--- src/rtl/mac_vert_column_scheduler_pkg.sv ---
// Shared state encoding and default sizing for the vertical bit-serial MAC column scheduler.
package bitsim_sched_pkg;

  typedef enum logic [1:0] {
    IDLE  = 2'd0,
    RUN   = 2'd1,
    DRAIN = 2'd2,
    DONE  = 2'd3
  } sched_state_t;

  localparam int DATA_WIDTH_DEF = 8;
  localparam int COL_W          = $clog2(DATA_WIDTH_DEF);
  localparam int PIPE_LAT_DEF   = 2;

endpackage

--- src/rtl/mac_vert_column_scheduler_col_counter.sv ---
// Column index counter for one job: cleared on job accept, advanced once per consumed descriptor.
module sched_col_counter
  import bitsim_sched_pkg::*;
#(
  parameter int DATA_WIDTH = DATA_WIDTH_DEF,
  parameter int COL_W      = $clog2(DATA_WIDTH)
) (
  input  logic             clk,
  input  logic             reset,
  input  logic             i_clear,
  input  logic             i_inc,
  output logic [COL_W-1:0] o_count,
  output logic             o_last
);

  localparam logic [COL_W-1:0] LAST_COL = COL_W'(DATA_WIDTH - 1);

  logic [COL_W-1:0] r_count;

  // Wrap explicitly on the last column so non-power-of-two widths stay in range.
  always_ff @(posedge clk) begin
    if (reset) begin
      r_count <= '0;
    end else if (i_clear) begin
      r_count <= '0;
    end else if (i_inc) begin
      if (r_count == LAST_COL) begin
        r_count <= '0;
      end else begin
        r_count <= r_count + 1'b1;
      end
    end else begin
      r_count <= r_count;
    end
  end

  assign o_count = r_count;
  assign o_last  = (r_count == LAST_COL);

endmodule

--- src/rtl/mac_vert_column_scheduler.sv ---
// Sequences a vertical bit-serial MAC through one dot-product job, one weight column per issue, LSB first.
// Optional build macro SKIP_ZERO_COL_EN: consume all-zero non-MSB columns without issuing them.
module mac_vert_column_scheduler
  import bitsim_sched_pkg::*;
#(
  parameter int DATA_WIDTH = DATA_WIDTH_DEF,
  parameter int COL_W      = $clog2(DATA_WIDTH),
  parameter int PIPE_LAT   = PIPE_LAT_DEF
) (
  input  logic             clk,
  input  logic             reset,
  input  logic             job_valid,
  output logic             job_ready,
  input  logic             job_pooling,
  input  logic             col_valid,
  output logic             col_ready,
  input  logic             col_zero,
  output logic             mac_en,
  output logic             mac_load_accum,
  output logic [COL_W-1:0] mac_column_idx,
  output logic             mac_is_msb,
  output logic             mac_is_pooling,
  output logic             res_valid,
  input  logic             res_ready,
  output logic             busy
);

  localparam int                 DRN_W      = (PIPE_LAT > 2) ? $clog2(PIPE_LAT) : 1;
  localparam logic [DRN_W-1:0]   DRAIN_LAST = DRN_W'(PIPE_LAT - 2);

  sched_state_t     r_state;
  sched_state_t     w_next;
  logic [COL_W-1:0] w_count;
  logic             w_last;
  logic [DRN_W-1:0] r_drain;
  logic             r_issued;
  logic             r_loaded;
  logic             r_pooling;
  logic             w_job_fire;
  logic             w_col_fire;
  logic             w_skip;
  logic             w_issue;

  assign w_job_fire = job_valid && (r_state == IDLE);
  assign w_col_fire = col_valid && (r_state == RUN);

`ifdef SKIP_ZERO_COL_EN
  assign w_skip = col_zero && !w_last;
`else
  assign w_skip = col_zero & 1'b0;
`endif

  assign w_issue = w_col_fire && !w_skip;

  sched_col_counter #(
    .DATA_WIDTH (DATA_WIDTH),
    .COL_W      (COL_W)
  ) u_col_counter (
    .clk     (clk),
    .reset   (reset),
    .i_clear (w_job_fire),
    .i_inc   (w_col_fire),
    .o_count (w_count),
    .o_last  (w_last)
  );

  // Next-state and handshake/MAC control decode.
  always_comb begin
    w_next         = r_state;
    job_ready      = 1'b0;
    col_ready      = 1'b0;
    mac_en         = 1'b0;
    mac_column_idx = '0;
    mac_is_msb     = 1'b0;
    res_valid      = 1'b0;
    busy           = 1'b1;
    case (r_state)
      IDLE: begin
        job_ready = 1'b1;
        busy      = 1'b0;
        if (w_job_fire) begin
          w_next = RUN;
        end else begin
          w_next = IDLE;
        end
      end
      RUN: begin
        col_ready      = 1'b1;
        mac_en         = w_issue;
        mac_column_idx = w_count;
        mac_is_msb     = w_last;
        if (w_col_fire && w_last) begin
          w_next = DRAIN;
        end else begin
          w_next = RUN;
        end
      end
      DRAIN: begin
        mac_en = 1'b1;
        if (r_drain == DRAIN_LAST) begin
          w_next = DONE;
        end else begin
          w_next = DRAIN;
        end
      end
      DONE: begin
        res_valid = 1'b1;
        if (res_ready) begin
          w_next = IDLE;
        end else begin
          w_next = DONE;
        end
      end
      default: begin
        w_next = IDLE;
      end
    endcase
  end

  // The accumulator stage first sees real data one advance after the first issued column.
  assign mac_load_accum = mac_en && r_issued && !r_loaded;
  assign mac_is_pooling = r_pooling;

  // State, drain count, load-alignment flags and the latched pooling mode.
  always_ff @(posedge clk) begin
    if (reset) begin
      r_state   <= IDLE;
      r_drain   <= '0;
      r_issued  <= 1'b0;
      r_loaded  <= 1'b0;
      r_pooling <= 1'b0;
    end else begin
      r_state <= w_next;
      if (r_state == DRAIN) begin
        r_drain <= r_drain + 1'b1;
      end else begin
        r_drain <= '0;
      end
      if (w_job_fire) begin
        r_issued <= 1'b0;
        r_loaded <= 1'b0;
      end else begin
        r_issued <= r_issued | mac_en;
        r_loaded <= r_loaded | mac_load_accum;
      end
      if (w_job_fire) begin
        r_pooling <= job_pooling;
      end else if (res_valid && res_ready) begin
        r_pooling <= 1'b0;
      end else begin
        r_pooling <= r_pooling;
      end
    end
  end

endmodule
--- config.mk ---
export PLATFORM = asap7
export DESIGN_NAME = mac_vert_column_scheduler
export DESIGN_NICKNAME = d
export VERILOG_FILES = /design/src/rtl/mac_vert_column_scheduler_pkg.sv /design/src/rtl/mac_vert_column_scheduler_col_counter.sv /design/src/rtl/mac_vert_column_scheduler.sv
export SDC_FILE = /design/constraint.sdc
export NUM_CORES = 1
export LEC_CHECK = 0
export ABC_AREA = 1
export ABC_CLOCK_PERIOD_IN_PS = 570
export BUFFER_PORTS_ARGS = -buffer_cell BUFx2_ASAP7_75t_R
export CORE_MARGIN = 1.2
export CORE_UTILIZATION = 32
export CORNER = TC
export CTS_CLUSTER_DIAMETER = 50
export DETAILED_ROUTE_END_ITERATION = 10
export SLEW_MARGIN = 20
export SYNTH_ARGS = -nofsm -noshare
export SYNTH_HDL_FRONTEND = slang
export SYNTH_SLANG_ARGS = --single-unit
--- constraint.sdc ---
# times in ps, capacitances in fF
create_clock -name clk -period 570 [get_ports clk]
set_input_delay 28.5 -clock clk [delete_from_list [all_inputs] [get_ports clk]]
set_output_delay 28.5 -clock clk [all_outputs]
set_load 1 [all_outputs]
# After elaboration in Yosys (flattened, before gate mapping)
# Index checks and enable logic that the tools add are counted.
# totals
ff_bits	9
input_bits	7
output_inout_bits	11
wordCells	41
# classes
add_sub_neg	2
eq_ne	4
mux	15
bitwise_logic	3
n_reduce_logical	11
# op_table
op	count
$mux W1	9
$pmux W2 S4	1
$logic_and A1 B1 Y1	6
$mux W3	2
$eq A2 B2 Y1 const B	2
$mux W2	2
$reduce_or A2 Y1	2
$add A3 B1 Y3 const B	1
$eq A3 B3 Y1 const B	1
$eq A2 B1 Y1 const B	1
$logic_not A2 Y1	1
$or A1 B1 Y1	2
$pmux W1 S2	1
$reduce_bool A2 Y1	1
$add A1 B1 Y1 const B	1
$logic_not A1 Y1	1
$not A1 Y1	1

# Longest topological paths before layout
# Gate-level depths: netlist (run 1).
# logic_depth
depth_word	6
depth_mapped	6

# Cells and area by module
# Synthesis (run 1) repeated with hierarchy kept, for this count alone.
# unflattened
hier_cells	71
hier_area_um2	9.462
# modules_own_cells
mod	n_inst	cells_per_inst	area_each_um2	seq_area_each_um2
mac_vert_column_scheduler	1	51	6.867	1.750
sched_col_counter	1	20	2.595	0.875

# Worst setup path before layout (run 1)
# No wires, ideal clock.
# synth_timing
path_type	reg2out
start	register r_state[0]
end	output mac_load_accum
t_arrival_ps	166.9
setup_slack_ps	374.6
stages_incl_launch_ff	7
path_buffers	2
path_cell_list	DFFHQNx1 -> BUFx12f -> INVx3 -> AND3x1 -> BUFx3 -> OAI21x1 -> NOR2x1
# synth_between
elab_chain_cells	5
elab_cells_between_ends	6
classes_between	eq/ne (2); mux (1); reduce/logical (3)
# synth_rtl
element	line_no	text
start: declaration	mac_vert_column_scheduler.sv:31	sched_state_t r_state;
start signal: assignment	mac_vert_column_scheduler.sv:133	r_state <= w_next;
$eq A2 B1 Y1	mac_vert_column_scheduler.sv:45, mac_vert_column_scheduler.sv:77	
$logic_and A1 B1 Y1	mac_vert_column_scheduler.sv:45	assign w_col_fire = col_valid && (r_state == RUN);
$pmux W1 S2 (*)	mac_vert_column_scheduler.sv:77	case (r_state)
$logic_and A1 B1 Y1 (*) (2 in series)	mac_vert_column_scheduler.sv:121	assign mac_load_accum = mac_en && r_issued && !r_loaded;
end: declaration	mac_vert_column_scheduler.sv:19	output logic mac_load_accum,
# Mark *: on every way between the ends. The rest lies on a longest branch, timed or not.

# Worst setup path after layout (run 1)
# layout_timing
start	register r_state[0]
end	output mac_en
# layout_between
elab_chain_cells	3
elab_cells_between_ends	4
classes_between	eq/ne (2); mux (1); reduce/logical (1)
# layout_rtl
element	line_no	text
$eq A2 B1 Y1	mac_vert_column_scheduler.sv:45, mac_vert_column_scheduler.sv:77	
$logic_and A1 B1 Y1	mac_vert_column_scheduler.sv:45	
$pmux W1 S2 (*)	mac_vert_column_scheduler.sv:77	
end: declaration	mac_vert_column_scheduler.sv:18	output logic mac_en,
# Marks and branches as above.

==> run summary, run 1 <==
First-pass GRT wire length: 229 um
DRC Markers: 0
Syn Std Cell Area: 8.65 um^2
Crit-path max cell delay: 92 ps
Slew margin rel.: 0.643
Yosys top cell area share: 0.304
CTS tree: done
Wire per inst: 1.07 um
Fin Hold WS: 4.76 ps
Main synth FF type: DFFHQNx1
GRT overflow: 0
Final WL: 130 um
Yosys reg bits: 9
Die W: 7.60 um
Status: finished, final reports clean
Most frequent cells in the layout: BUFx2, INVx1, DFFHQNx1, NOR2x1, AOI21x1
Starting density of the core: 0.347
Proportion of layout cells with a drive suffix above 1: 0.372
FFs w/ async S/R, synth: 0
Startpoint Class: register
Synthesized instance count: 69
HPWL Detailed: 114 um
Clock Latency Late Sink: 39 ps
Max-Cap Viols: 0
Final setup viols: 0
Syn Nets: 76
Hold crit path type: input port to register
CP Cell Sequence: INVx3 -> AND3x1 -> NOR2x1 -> INVx1 -> BUFx2
Number of global-route vias before repair: 594
Synth area leader: DFFHQNx1
Sink Count: 9
Avg Cell Area, Syn: 0.125 um^2
Seq/Total Area, Yosys: 0.304
Buffers & Inverters on Critical Path: 3
Final #Nets: 94
Avg Vias per Cell: 4.57
Commonest non-fill, non-tap cell in the layout: BUFx2
Core box area: 24.9 um^2
Max Transition Viols Final: 0
Die Height: 7.60 um
Critical Path RT: 542 ps
Gpl congestion: 0.446
Period Utilization, post-route: 0.518
Endpoint class of the critical path: output port
Clock buffer depth: 2
Worst-Margin Slew: 114 ps
Initial DRC count: 18
Synth warnings: 1
Unique masters post-synth: 20
CP arrival: 267 ps
Ports: 18
Root buffer cell: BUFx2
Antenna cell count: 0
Antenna Violating Nets Remaining: 0
Pleak: 8.49 nW
CP delay by family, top: flip-flops
Final Skew: 2.76 ps
Port Buffer Count: 16
Via Count: 557
Synth-to-Final Area Change: 21.9%
Final hold vios: 0
# resized after CTS: 0
CTS Hold Bufs: 0
Peak supply drop: 1890 uV
GRT Util Overall: 0.0312
RSZ-0062 raised after global routing: no
Clock transition at path regs: 19 ps
Fin crit period: 295 ps
FP Rows: 18
Largest net degree at the start of global routing: 10
Post-CTS setup buffers: 0
Clock buffer count from CTS: 3
Critical path fanouts, max: 7
Slowest-stage cell, CP: DFFHQNx1
Fmax: 3390 MHz
H-Tree Depth: 1
First-pass DRT Iterations: 2
Die area: 57.7 um^2
Setup tns final: 0 ps
Synth top area cells: DFFHQNx1, AOI21x1, NOR2x1, BUFx12f, INVx1
Power Density: 5440 mW/mm^2
Crit path kind: register to output port
[worst register-to-register path, stage by stage, from the launching register on]
cell      delay (ps)
DFFHQNx1          92
INVx3             28
AND3x1            52
NOR2x1            25
AOI21x1           15
[layout make-up]
class                      count  area (um^2)
timing repair buffer          16         1.17
multi-input combinational     43         4.69
inverter                      14        0.714
clock buffer                   4        0.292
fill                         146         14.4
tap                           36         1.05
sequential                     9         2.62
[final timing paths]
kind              slack [ps]    endpoint  cells past startpoint  startpoint
setup / recovery         275      mac_en                      5  r_state[0]
hold / removal             5  r_state[0]                      2       reset
setup reg to reg         345    r_issued                      4  r_state[0]
hold reg to reg           53    r_issued                      1    r_issued
[report_power, final]
part / total [mW] / internal, mW / switching (mW)
registers: 0.0254 / 0.0216 / 0.00375
logic: 0.0183 / 0.00770 / 0.0106
clock network: 0.0137 / 0.00709 / 0.00660
total: 0.0574 / 0.0364 / 0.0210
[state kept, by name, summed over array words and instances, names as in the netlist]
| name | cells |
|---|---|
| r_issued | 1 |
| r_drain | 1 |
| mac_is_pooling | 1 |
| r_state | 2 |
| r_loaded | 1 |
| u_col_counter.o_count | 3 |
[synth_stat cells, types with 2 or more instances]
cell      number
AND3x1         5
AOI21x1        7
NAND3x1        2
DFFHQNx1       9
INVx1         12
NOR2x1         7
NAND2x2        2
NOR2x2         3
AND2x2         3
BUFx12f        2
OAI21x1        4
NAND2x1        5
[cells by family (layout without fill, tap and decap cells)]
| group | Yosys count | count (layout) | share of synthesized area |
|---|---|---|---|
| xor gates and xnor gates | 2 | 2 | 0.0388 |
| buffers and inverters | 17 | 34 | 0.153 |
| AOI/OAI and AO/OA | 13 | 13 | 0.170 |
| DFF | 9 | 9 | 0.304 |
| and+or+nand+nor | 28 | 28 | 0.334 |
[per-layer routing]
metal,vias up,wire [um],track usage
M1,242,-,-
M2,272,51,0.0596
M3,31,53,0.0555
M4,12,13,0.0228
M5,0,11,0.0175
M6,0,0,0
M7,-,0,0
[through the flow]
stage                     area [um^2]  instances  setup slack (ps)  utilization  power [mW]
after floorplan                  8.65         69               375            -      0.0436
after global placement           10.2        118               320        0.411      0.0447
after detailed placement         10.2        118               319        0.411      0.0448
after CTS                        10.5        122               273        0.423      0.0581
after global routing             10.5        122               263        0.423      0.0601
final                            10.5        122               275        0.423      0.0574
No activity file was read; power rests on OpenSTA's default activity.
==> run 2: changes to the inputs <==
ABC_CLOCK_PERIOD_IN_PS = 250   (was 570)
clock period = 250 ps   (was 570 ps; I/O delays follow)
==> run 2 against run 1 <==
  * Die area unchanged
  * Sequential power is 110% higher
  * Count of clock-buffer cells in the layout unchanged
  * Global-route usage shrank 0.099 points
  * Cell count increased by 6.6%
  * Clock skew rose by 0.17 ps
  * Sequential share of layout area fell by 1.6 points
  * Final area rose by 7.6%
  * Highest routed layer unchanged
  * First-iteration DRC count rose by 22%
  * Critical path depth unchanged
==> run summary, run 2 (synthesis results as in run 1) <==
Status: finished, final reports clean
Die Height: 7.60 um
Design area: 11.3 um^2
Cells after DPL: 121
Clock Latency Late Sink: 39 ps
Core box area: 24.9 um^2
H-Tree Depth: 1
Startpoint Class: register
Initial DRC count: 22
Finished Layout Cells: 130
GRT overflow: 0
Via Count: 571
Largest net degree at the start of global routing: 8
Setup tns final: 0 ps
Critical path fanouts, max: 7
Final WL: 128 um
First-pass DRT Iterations: 2
Period Utilization, post-route: 0.937
RSZ-0062 raised after global routing: no
Max Transition Viols Final: 0
DRC Markers: 0
HPWL Detailed: 113 um
FP Rows: 18
Pleak: 9.69 nW
CP Cell Sequence: BUFx3 -> AND3x2 -> OAI21x1 -> NOR2x1 -> BUFx2
Endpoint class of the critical path: output port
Clock buffer depth: 2
Crit path kind: register to output port
CP arrival: 222 ps
Antenna Violating Nets Remaining: 0
Post-place instance area: 10.5 um^2
Critical Path RT: 238 ps
Buffers & Inverters on Critical Path: 2
Final #Nets: 102
Starting density of the core: 0.347
Crit-path max cell delay: 57 ps
Final hold vios: 0
Wire per inst: 0.985 um
Clock buffer count from CTS: 3
Root buffer cell: BUFx2
Worst-Margin Slew: 59.9 ps
Hold crit path type: input port to register
Synth-to-Final Area Change: 31.2%
Number of global-route vias before repair: 596
Max reg flops: 3
Gpl congestion: 0.445
First-pass GRT wire length: 224 um
Final setup viols: 0
Fmax: 4270 MHz
Final Skew: 2.93 ps
CP delay by family, top: simple AND/OR/NAND/NOR gates
Antenna cell count: 0
Fin Hold WS: 5.85 ps
CTS tree: done
Clock transition at path regs: 18 ps
Sink Count: 9
Most frequent cells in the layout: BUFx2, INVx1, DFFHQNx1, NOR2x1, AOI21x1
Power Density: 13300 mW/mm^2
Die area: 57.7 um^2
Max-Cap Viols: 0
Peak supply drop: 5360 uV
Port Buffer Count: 16
Commonest non-fill, non-tap cell in the layout: BUFx2
Overall Power: 0.150 mW
Slowest-stage cell, CP: DFFHQNx1
Ports: 18
Slew margin rel.: 0.813
Fin crit period: 234 ps
Avg Vias per Cell: 4.39
# fillers: 150
Die W: 7.60 um
Proportion of layout cells with a drive suffix above 1: 0.447
GRT Util Overall: 0.0302
==> run 2: area by class of cell <==
| class | count | area (um^2) | share of cell area |
|---|---|---|---|
| timing repair buffer | 24 | 1.81 | 0.159 |
| multi-input combinational | 43 | 4.71 | 0.415 |
| clock buffer | 4 | 0.423 | 0.0373 |
| tap | 36 | 1.05 | 0.0925 |
| sequential | 9 | 2.64 | 0.233 |
| inverter | 14 | 0.714 | 0.0630 |
==> run 2: timing repair <==
item,4_1_cts,5_1_grt
endpoints found under the hold margin,3,0
pin swaps,0,0
endpoints found under the setup margin,2,1
resized for setup,2,0
setup buffers,0,1
hold buffers,4,0
==> run 2: per-layer routing <==
metal	routed length (um)	track usage	vias up
M1	-	-	258
M2	54	0.0596	277
M3	53	0.0527	25
M4	10	0.0242	11
M5	9	0.0139	0
M6	0	0	0
M7	0	0	-
==> run 2: per-stage QoR <==
stage           util  setup slack (ps)
6_report       0.455              15.7
3_3_place_gp   0.422              39.3
2_1_floorplan      -              62.0
3_5_place_dp   0.422              38.4
5_1_grt        0.455              6.49
4_1_cts        0.451              3.55
==> run 2: worst paths after layout <==
| check | from | endpoint | slack [ps] | cells past startpoint |
|---|---|---|---|---|
| worst min-delay path | reset | r_drain | 6 | 3 |
| worst min register to register | r_loaded | r_loaded | 53 | 1 |
| worst max register to register | r_state[0] | u_col_counter.o_count[2] | 56 | 4 |
| worst max-delay path | r_state[1] | mac_load_accum | 16 | 5 |
==> run 2: report_power, final <==
| part | switching (mW) | internal, mW | total [mW] |
|---|---|---|---|
| logic | 0.0308 | 0.0224 | 0.0532 |
| registers | 0.00320 | 0.0495 | 0.0527 |
| clock network | 0.0157 | 0.0289 | 0.0446 |
| total | 0.0497 | 0.101 | 0.150 |
==> run 2: worst reg2reg max path, stage delays in order (launching register included) <==
cell	delay, ps
DFFHQNx2	69
BUFx3	28
NAND3x1	34
NAND2x2	30
AOI21x1	19
